**config.mk**
```make
export PLATFORM = asap7
export DESIGN_NAME = stmt_while_sched
export DESIGN_NICKNAME = d
export VERILOG_FILES = /design/src/rtl/stmt_while_sched.sv
export SDC_FILE = /design/constraint.sdc
export NUM_CORES = 1
export LEC_CHECK = 0
export ABC_AREA = 1
export BUFFER_PORTS_ARGS = -buffer_cell BUFx2_ASAP7_75t_R
export CAP_MARGIN = 20
export CORE_AREA = 1 1 7.7 10.5
export CORNER = WC
export CTS_BUF_LIST = BUFx4_ASAP7_75t_R BUFx8_ASAP7_75t_R
export CTS_CLUSTER_SIZE = 8
export DETAILED_ROUTE_END_ITERATION = 6
export DIE_AREA = 0 0 8.7 11.5
export PLACE_DENSITY = 0.79
export SYNTH_ARGS = -nofsm -noshare
export SYNTH_HDL_FRONTEND = slang
export SYNTH_SLANG_ARGS = --single-unit
```
**constraint.sdc**
```tcl
# times in ps, capacitances in fF
create_clock -name clk -period 462 [get_ports clk]
set_input_delay 23.1 -clock clk [delete_from_list [all_inputs] [get_ports clk]]
set_output_delay 23.1 -clock clk [all_outputs]
set_load 10 [all_outputs]
```
**src/rtl/stmt_while_sched.sv**
```systemverilog
// Round-robin shared accumulate engine: one granted job iterates
// sum += data + idx, idx++ for lim cycles, then returns the result on a valid/ready port.
module stmt_while_sched #(
  parameter int DATA_W    = 8,
  parameter int IDX_W     = 4,
  parameter int DEF_LIMIT = 5
) (
  input  logic              clk,
  input  logic              rst_n,
  input  logic              req0_valid,
  output logic              req0_ready,
  input  logic [DATA_W-1:0] req0_data,
  input  logic [IDX_W-1:0]  req0_start_idx,
  input  logic              req1_valid,
  output logic              req1_ready,
  input  logic [DATA_W-1:0] req1_data,
  input  logic [IDX_W-1:0]  req1_start_idx,
  input  logic              cfg_limit_valid,
  input  logic [IDX_W-1:0]  cfg_limit,
  output logic              res_valid,
  input  logic              res_ready,
  output logic [DATA_W-1:0] res_sum,
  output logic [IDX_W-1:0]  res_index,
  output logic              res_src,
  output logic              busy
);

  // state | meaning
  // IDLE  | arbitrate requesters, accept one job
  // RUN   | one accumulate iteration per clock
  // DONE  | result presented, waiting for res_ready
  typedef enum logic [1:0] {IDLE, RUN, DONE} state_t;

  localparam logic [IDX_W-1:0] DEF_LIM = IDX_W'(DEF_LIMIT);

  state_t            state, state_nxt;
  logic [DATA_W-1:0] data_r;
  logic [DATA_W-1:0] cur_sum;
  logic [IDX_W-1:0]  cur_idx;
  logic [IDX_W-1:0]  lim;
  logic [IDX_W-1:0]  cnt;
  logic              src;
  logic              last_grant;
  logic              grant0, grant1, accept;
  logic [IDX_W-1:0]  lim_in;

  // On contention the requester that was not served last wins.
  assign grant0 = req0_valid && (!req1_valid || last_grant);
  assign grant1 = req1_valid && (!req0_valid || !last_grant);
  assign accept = (state == IDLE) && (grant0 || grant1);
  assign lim_in = cfg_limit_valid ? cfg_limit : DEF_LIM;

  always_ff @(posedge clk) begin
    if (!rst_n) state <= IDLE;
    else        state <= state_nxt;
  end

  always_comb begin
    state_nxt = state;
    case (state)
      IDLE: if (accept) state_nxt = (lim_in == '0) ? DONE : RUN;
      RUN:  if (cnt == lim - IDX_W'(1)) state_nxt = DONE;
      DONE: if (res_ready) state_nxt = IDLE;
      default: state_nxt = IDLE;
    endcase
  end

  always_comb begin
    req0_ready = (state == IDLE) && grant0;
    req1_ready = (state == IDLE) && grant1;
    res_valid  = (state == DONE);
    busy       = (state != IDLE);
  end

  always_ff @(posedge clk) begin
    if (!rst_n) begin
      data_r     <= '0;
      cur_sum    <= '0;
      cur_idx    <= '0;
      lim        <= '0;
      cnt        <= '0;
      src        <= 1'b0;
      last_grant <= 1'b1;
    end else if (accept) begin
      data_r     <= grant1 ? req1_data : req0_data;
      cur_idx    <= grant1 ? req1_start_idx : req0_start_idx;
      cur_sum    <= '0;
      lim        <= lim_in;
      cnt        <= '0;
      src        <= grant1;
      last_grant <= grant1;
    end else if (state == RUN) begin
      cur_sum <= cur_sum + data_r + DATA_W'(cur_idx);
      cur_idx <= cur_idx + IDX_W'(1);
      cnt     <= cnt + IDX_W'(1);
    end
  end

  // Result registers double as the working registers; they are frozen in DONE.
  assign res_sum   = cur_sum;
  assign res_index = cur_idx;
  assign res_src   = src;

endmodule

```
==> results of run 1 <==
[area by class of cell]
| type | count | share of cell area |
|---|---|---|
| Clock inverter | 1 | 0.00186 |
| Sequential cell | 32 | 0.238 |
| Clock buffer | 7 | 0.0220 |
| Multi-Input combinational cell | 166 | 0.463 |
| Tap cell | 68 | 0.0507 |
| Inverter | 54 | 0.0629 |
| Timing Repair Buffer | 86 | 0.162 |
[metrics by stage]
stage | util | total power [mW]
after floorplan | - | 0.218
after global placement | 0.602 | 0.239
after detailed placement | 0.602 | 0.240
after CTS | 0.637 | 0.291
after global routing | 0.642 | 0.302
final | 0.642 | 0.293
[worst max-delay path, stage by stage (launching register included)]
cell      delay, ps
DFFHQNx1         97
FAx1            115
NAND2x1          38
INVx1            24
FAx1             44
MAJx2            49
AOI21x1          23
XOR2x2           55
OA21x2           30
[cell families after synthesis]
group | after synthesis | synth area share
simple gates | 75 | 0.218
buf+inv | 72 | 0.122
compound gates | 66 | 0.227
flops | 32 | 0.299
xor+xnor | 19 | 0.0975
fa+ha+maj | 6 | 0.0368
[routing by layer]
metal | vias to the layer above | GRT usage | wire [microns]
M1 | 985 | - | -
M2 | 1235 | 0.143 | 202
M3 | 95 | 0.168 | 310
M4 | 33 | 0.0245 | 41
M5 | 0 | 0.0354 | 35
M6 | 0 | 0 | 0
M7 | - | 0 | 0
[cells in the final DEF, fill, tap and decap left out]
master / n
AND2x2: 6
AND2x4: 1
AND3x1: 5
AO21x1: 17
AO22x1: 2
AO32x1: 11
AOI21x1: 13
AOI22x1: 1
BUFx2: 82
BUFx3: 4
BUFx4: 5
BUFx8: 2
DFFHQNx1: 32
FAx1: 5
INVx1: 48
INVx2: 5
INVx3: 2
MAJx2: 1
NAND2x1: 20
NAND2x2: 1
NAND3x1: 1
NOR2x1: 15
NOR3x1: 1
OA211x2: 1
OA21x2: 12
OAI21x1: 9
OR2x2: 17
OR3x1: 8
XNOR2x2: 4
XOR2x2: 15
[flip-flops by register name, summed over array words and instances (netlist names)]
name        cells
data_r          8
res_sum         8
cnt             4
lim             4
res_index       4
state           2
last_grant      1
res_src         1
[path summary, 6_finish.rpt]
path	from	to	depth (start not counted)
min	req1_start_idx[3]	res_index[3]	4
max	res_index[1]	res_sum[5]	8
min reg2reg	res_src	res_src	2
max reg2reg	res_index[1]	res_sum[5]	8
[power by group through the flow]
stage | clock (mW) | sequential, mW | combinational [mW]
final | 0.0504 | 0.0904 | 0.152
after global routing | 0.0523 | 0.0913 | 0.158
after CTS | 0.0501 | 0.0906 | 0.150
after detailed placement | 0 | 0.0931 | 0.147
after global placement | 0 | 0.0929 | 0.146
after floorplan | 0 | 0.0928 | 0.125
[what timing repair did]
item,4_1_cts,5_1_grt
endpoints found under the setup margin,2,5
resized for setup,1,0
setup buffers,3,4
pin swaps,6,3
hold buffers,13,0
hold endpoints to repair,8,0
==> impl_metrics.py, run 1 <==
metrics = {
    "logic_synthesis": {
        "synthCells": 270,
        "async_flop_share": 0,
        "synth-seq-cells": 32,
        "syn-num-nets": 309,
        "avgSynthCellArea_sq_um": 0.116,
        "ys_types": 28,
        "yosys-top-cells-count": "51 x INVx1, 32 x DFFHQNx1, 20 x NAND2x1",
        "yosys_warnings": 1,
        "synth_top_area_frac": 0.299,
        "netlist_area_sq_um": 31.3,
        "synth-main-ff-cell": "DFFHQNx1",
        "yosysSeqAreaShare": 0.299,
        "synthTopCellsByArea": "DFFHQNx1 30%, XOR2x2 7.7%, INVx1 7.1%",
        "synth_largest_area_cell": "DFFHQNx1",
        "synth_most_common_cell": "INVx1",
    },
    "pwr": {
        "swShare": 0.398,
        "vdd_ir_drop_max_uv": 1660,
        "p_switching_uw": 116,
        "clkPwrFrac": 0.172,
        "pwr_density_cell_nw_per_um2": 7480,
        "internal_power_uw": 176,
        "power_frac_comb": 0.519,
        "p_leak_nw": 463,
        "seq_power_share": 0.309,
    },
    "timing": {
        "setup_slack_ps": -33.9,
        "hold_viol": 0,
        "max_slew_margin": 0.524,
        "max_slew.worst_pin.slew_ps": 152,
        "whs_ps": 3.30,
        "rsz0062_at_grt": "true",
        "max_clock_freq_mhz": 2020,
        "setup_viol": 3,
        "skew_ps": 5.67,
        "tns_ps": -54.6,
        "maxSlewViolCount": 0,
        "period_needed_ps": 496,
        "period_share": 1.07,
    },
    "clock_network": {
        "cts_buffer_depth": 2,
        "cts_sinks": 32,
        "cts_tree": "done",
        "cts_inserted_buffers": 5,
        "clkLatencyLatePin_ps": 80,
        "clkTransAtPathRegs_ps": 32,
        "cts_max_level": 2,
        "root_buffer": "BUFx4",
    },
    "floorplan": {
        "ios": 51,
        "chipWidth_microns": 8.70,
        "start_util": 0.513,
        "die-area_sq_um": 100,
        "rows": 34,
        "core_area_sq_um": 61.0,
        "die_height_microns": 11.5,
    },
    "route": {
        "drt_iter0_markers": 23,
        "drt-wirelength-per-cell_microns": 1.43,
        "dr_total_vias": 2348,
        "vias_per_cell": 5.67,
        "firstDrtPassIters": 2,
        "drcViolationCount": 0,
        "postRouteAntennaNets": 0,
        "drt_wl_total_microns": 590,
    },
    "finish": {
        "layoutNonFillerInstCount": 414,
        "multi_input_area_sq_um": 18.1,
        "area_growth_syn_to_layout_pct": 25.2,
        "n_fill_cell": 331,
        "design_area_sq_um": 39.1,
        "nets": 384,
        "drive_above_1_share": 0.457,
        "regArea_sq_um": 9.33,
        "n_antenna_cell": 0,
    },
    "critical_path": {
        "crit_fanout": 3,
        "critical_path_required_ps": 522,
        "r2r_slack_ps": -34,
        "start_kind": "flop",
        "worst-setup-path-type": "reg -> reg",
        "critPathCaptureType": "flop",
        "critical_path_arrival_ps": 556,
    },
    "flow_run": {
        "cap_violations": 0,
    },
    "place": {
        "pre_cts_slack_ps": -43.9,
        "gp_congestion": 0.538,
        "hpwl_microns": 468,
        "port_buffers": 50,
        "dp.cells": 386,
        "placed_cell_area_sq_um": 36.7,
    },
    "min_path": {
        "hold_class": "in -> reg",
    },
    "global_routing": {
        "grt_max_degree": 25,
        "grt_pass1_vias": 2426,
        "grt_pass1_wl_microns": 1000,
        "overflow": 0,
        "grt.total_usage": 0.0765,
    },
    "status": {
        "violations": "setup timing",
        "status": "finished, violations left",
    },
}
Power figures use the tool's default switching activity.
==> inputs of run 2 (changes only) <==
CORE_AREA = 1 1 7.8 10.7   (was 1 1 7.7 10.5)
CTS_BUF_LIST = not set   (was BUFx4_ASAP7_75t_R BUFx8_ASAP7_75t_R)
DIE_AREA = 0 0 8.8 11.7   (was 0 0 8.7 11.5)
PLACE_DENSITY = 0.76   (was 0.79)
==> run 2 against run 1 <==
The run still ends with setup timing unresolved; maximum frequency is 1.9% lower; global-route usage is 0.14 points higher; die area is 2.9% higher; combinational power hardly changed; via count is 1.7% lower; critical path depth stayed put; sequential share of layout area is 0.17 points higher; final cell count is 0.48% higher; clock skew is 0.53 ps higher; clock-buffer cell count is 1 higher; worst setup slack worse by 9.8 ps; largest cell class unchanged; largest power group unchanged.
==> impl_metrics.py, run 2 (synthesized netlist as in run 1, its figures left out) <==
metrics = {
    "status": {
        "status": "finished, violations left",
        "violations": "setup timing",
    },
    "timing": {
        "period_needed_ps": 506,
        "hold_viol": 0,
        "setup_slack_ps": -43.7,
        "max_clock_freq_mhz": 1980,
        "setup_viol": 5,
        "max_slew_margin": 0.517,
        "max_slew.worst_pin.slew_ps": 155,
        "skew_ps": 6.21,
        "whs_ps": 11.8,
        "tns_ps": -136,
        "period_share": 1.09,
        "rsz0062_at_grt": "true",
        "maxSlewViolCount": 0,
    },
    "clock_network": {
        "clkLatencyLatePin_ps": 75,
        "root_buffer": "BUFx2",
        "cts_buffer_depth": 2,
        "cts_max_level": 2,
        "clkTransAtPathRegs_ps": 47,
        "cts_inserted_buffers": 5,
        "cts_tree": "done",
        "cts_sinks": 32,
    },
    "finish": {
        "n_fill_cell": 374,
        "n_antenna_cell": 0,
        "multi_input_area_sq_um": 18.1,
        "final_common_cell": "BUFx2",
        "layout_common_cells": "91 x BUFx2, 48 x INVx1, 32 x DFFHQNx1, 20 x NAND2x1",
        "nets": 384,
        "regArea_sq_um": 9.33,
        "area_growth_syn_to_layout_pct": 24.3,
        "design_area_sq_um": 38.9,
        "drive_above_1_share": 0.457,
    },
    "critical_path": {
        "crit_chain": "FAx1 > NAND2x1 > INVx1 > FAx1 > MAJx2 > AOI21x1 > XOR2x2 > OA21x2",
        "worst-setup-path-type": "reg -> reg",
        "critPathCaptureType": "flop",
        "crit_top_cell": "FAx1",
        "critical_path.max_stage_delay_ps": 118,
        "crit_fanout": 3,
        "critical_path_required_ps": 517,
        "critical_path_arrival_ps": 561,
        "cp_slowest_cell": "FAx1",
        "start_kind": "flop",
    },
    "place": {
        "pre_cts_slack_ps": -50.0,
        "gp_congestion": 0.564,
        "placed_cell_area_sq_um": 36.7,
        "hpwl_microns": 485,
        "port_buffers": 50,
    },
    "pwr": {
        "pwr_density_cell_nw_per_um2": 7130,
        "p_leak_nw": 454,
        "finalPower_uw": 277,
        "vdd_ir_drop_max_uv": 1510,
    },
    "route": {
        "postRouteAntennaNets": 0,
        "dr_total_vias": 2308,
        "drcViolationCount": 0,
        "drt_wl_total_microns": 619,
        "drt-wirelength-per-cell_microns": 1.49,
        "firstDrtPassIters": 3,
        "drt_iter0_markers": 32,
        "vias_per_cell": 5.55,
    },
    "min_path": {
        "hold_class": "in -> reg",
    },
    "floorplan": {
        "chipWidth_microns": 8.80,
        "start_util": 0.490,
        "die-area_sq_um": 103,
        "die_height_microns": 11.7,
        "core_area_sq_um": 63.8,
        "rows": 35,
        "ios": 51,
    },
    "global_routing": {
        "m3_usage": 0.177,
        "m2_usage": 0.139,
        "grt_max_degree": 25,
        "grt_use_m4": 0.0253,
        "overflow": 0,
        "grt_pass1_vias": 2401,
        "top_usage_layer": "M3",
        "grt_pass1_wl_microns": 1030,
        "grt.total_usage": 0.0780,
    },
    "flow_run": {
        "cap_violations": 0,
    },
}
==> run 2: cell types whose count changed in the layout (fill, tap and decap cells not counted) <==
cell    delta
BUFx2      +9
BUFx4      -5
BUFx3      -2
BUFx8      -2
BUFx4f     +1
INVx3      -1
==> run 2: cell type report <==
cell class,instances,share of cell area
Multi-Input combinational cell,166,0.466
Sequential cell,32,0.240
Timing Repair Buffer,86,0.162
Inverter,54,0.0634
Tap cell,70,0.0525
Clock buffer,8,0.0161
==> run 2: path summary, 6_finish.rpt <==
check,slack (ps),start,cells past startpoint,endpoint
min,12,req0_data[6],3,data_r[6]
max reg2reg,-44,res_sum[1],8,res_sum[5]
max,-44,res_sum[1],8,res_sum[5]
min reg2reg,96,res_src,2,res_src
==> run 2: power breakdown <==
part	internal, mW	total (mW)	switching, mW
Clock	0.0149	0.0361	0.0211
Sequential	0.0818	0.0903	0.00845
Combinational	0.0652	0.151	0.0854
==> run 2: metrics by stage <==
step / utilization / std cells
global placement: 0.575 / 387
global route: 0.609 / 416
finish: 0.609 / 416
CTS: 0.605 / 412
floorplan: - / 270
detailed placement: 0.575 / 387
==> run 2: critical path, delay by kind of cell, from the launching register on <==
kind / cells / cell delay, ps
XOR/XNOR: 1 / 55
buffers and inverters: 1 / 25
AO/OA/AOI/OAI: 2 / 52
adder cells (fa/ha/maj): 3 / 214
flip-flops: 1 / 101
AND/OR/NAND/NOR: 1 / 39
==> run 2: what timing repair did <==
item	4_1_cts	5_1_grt
hold buffers	13	1
endpoints found under the hold margin	8	1
pin swaps	9	0
setup buffers	5	3
resized for setup	0	1
setup endpoints to repair	5	6
==> run 2: layer usage <==
layer  up-vias  wire length (microns)
M7           -                      0
M5           0                     38
M4          31                     38
M2        1205                    210
M1         985                      -
M6           0                      0
M3          87                    332
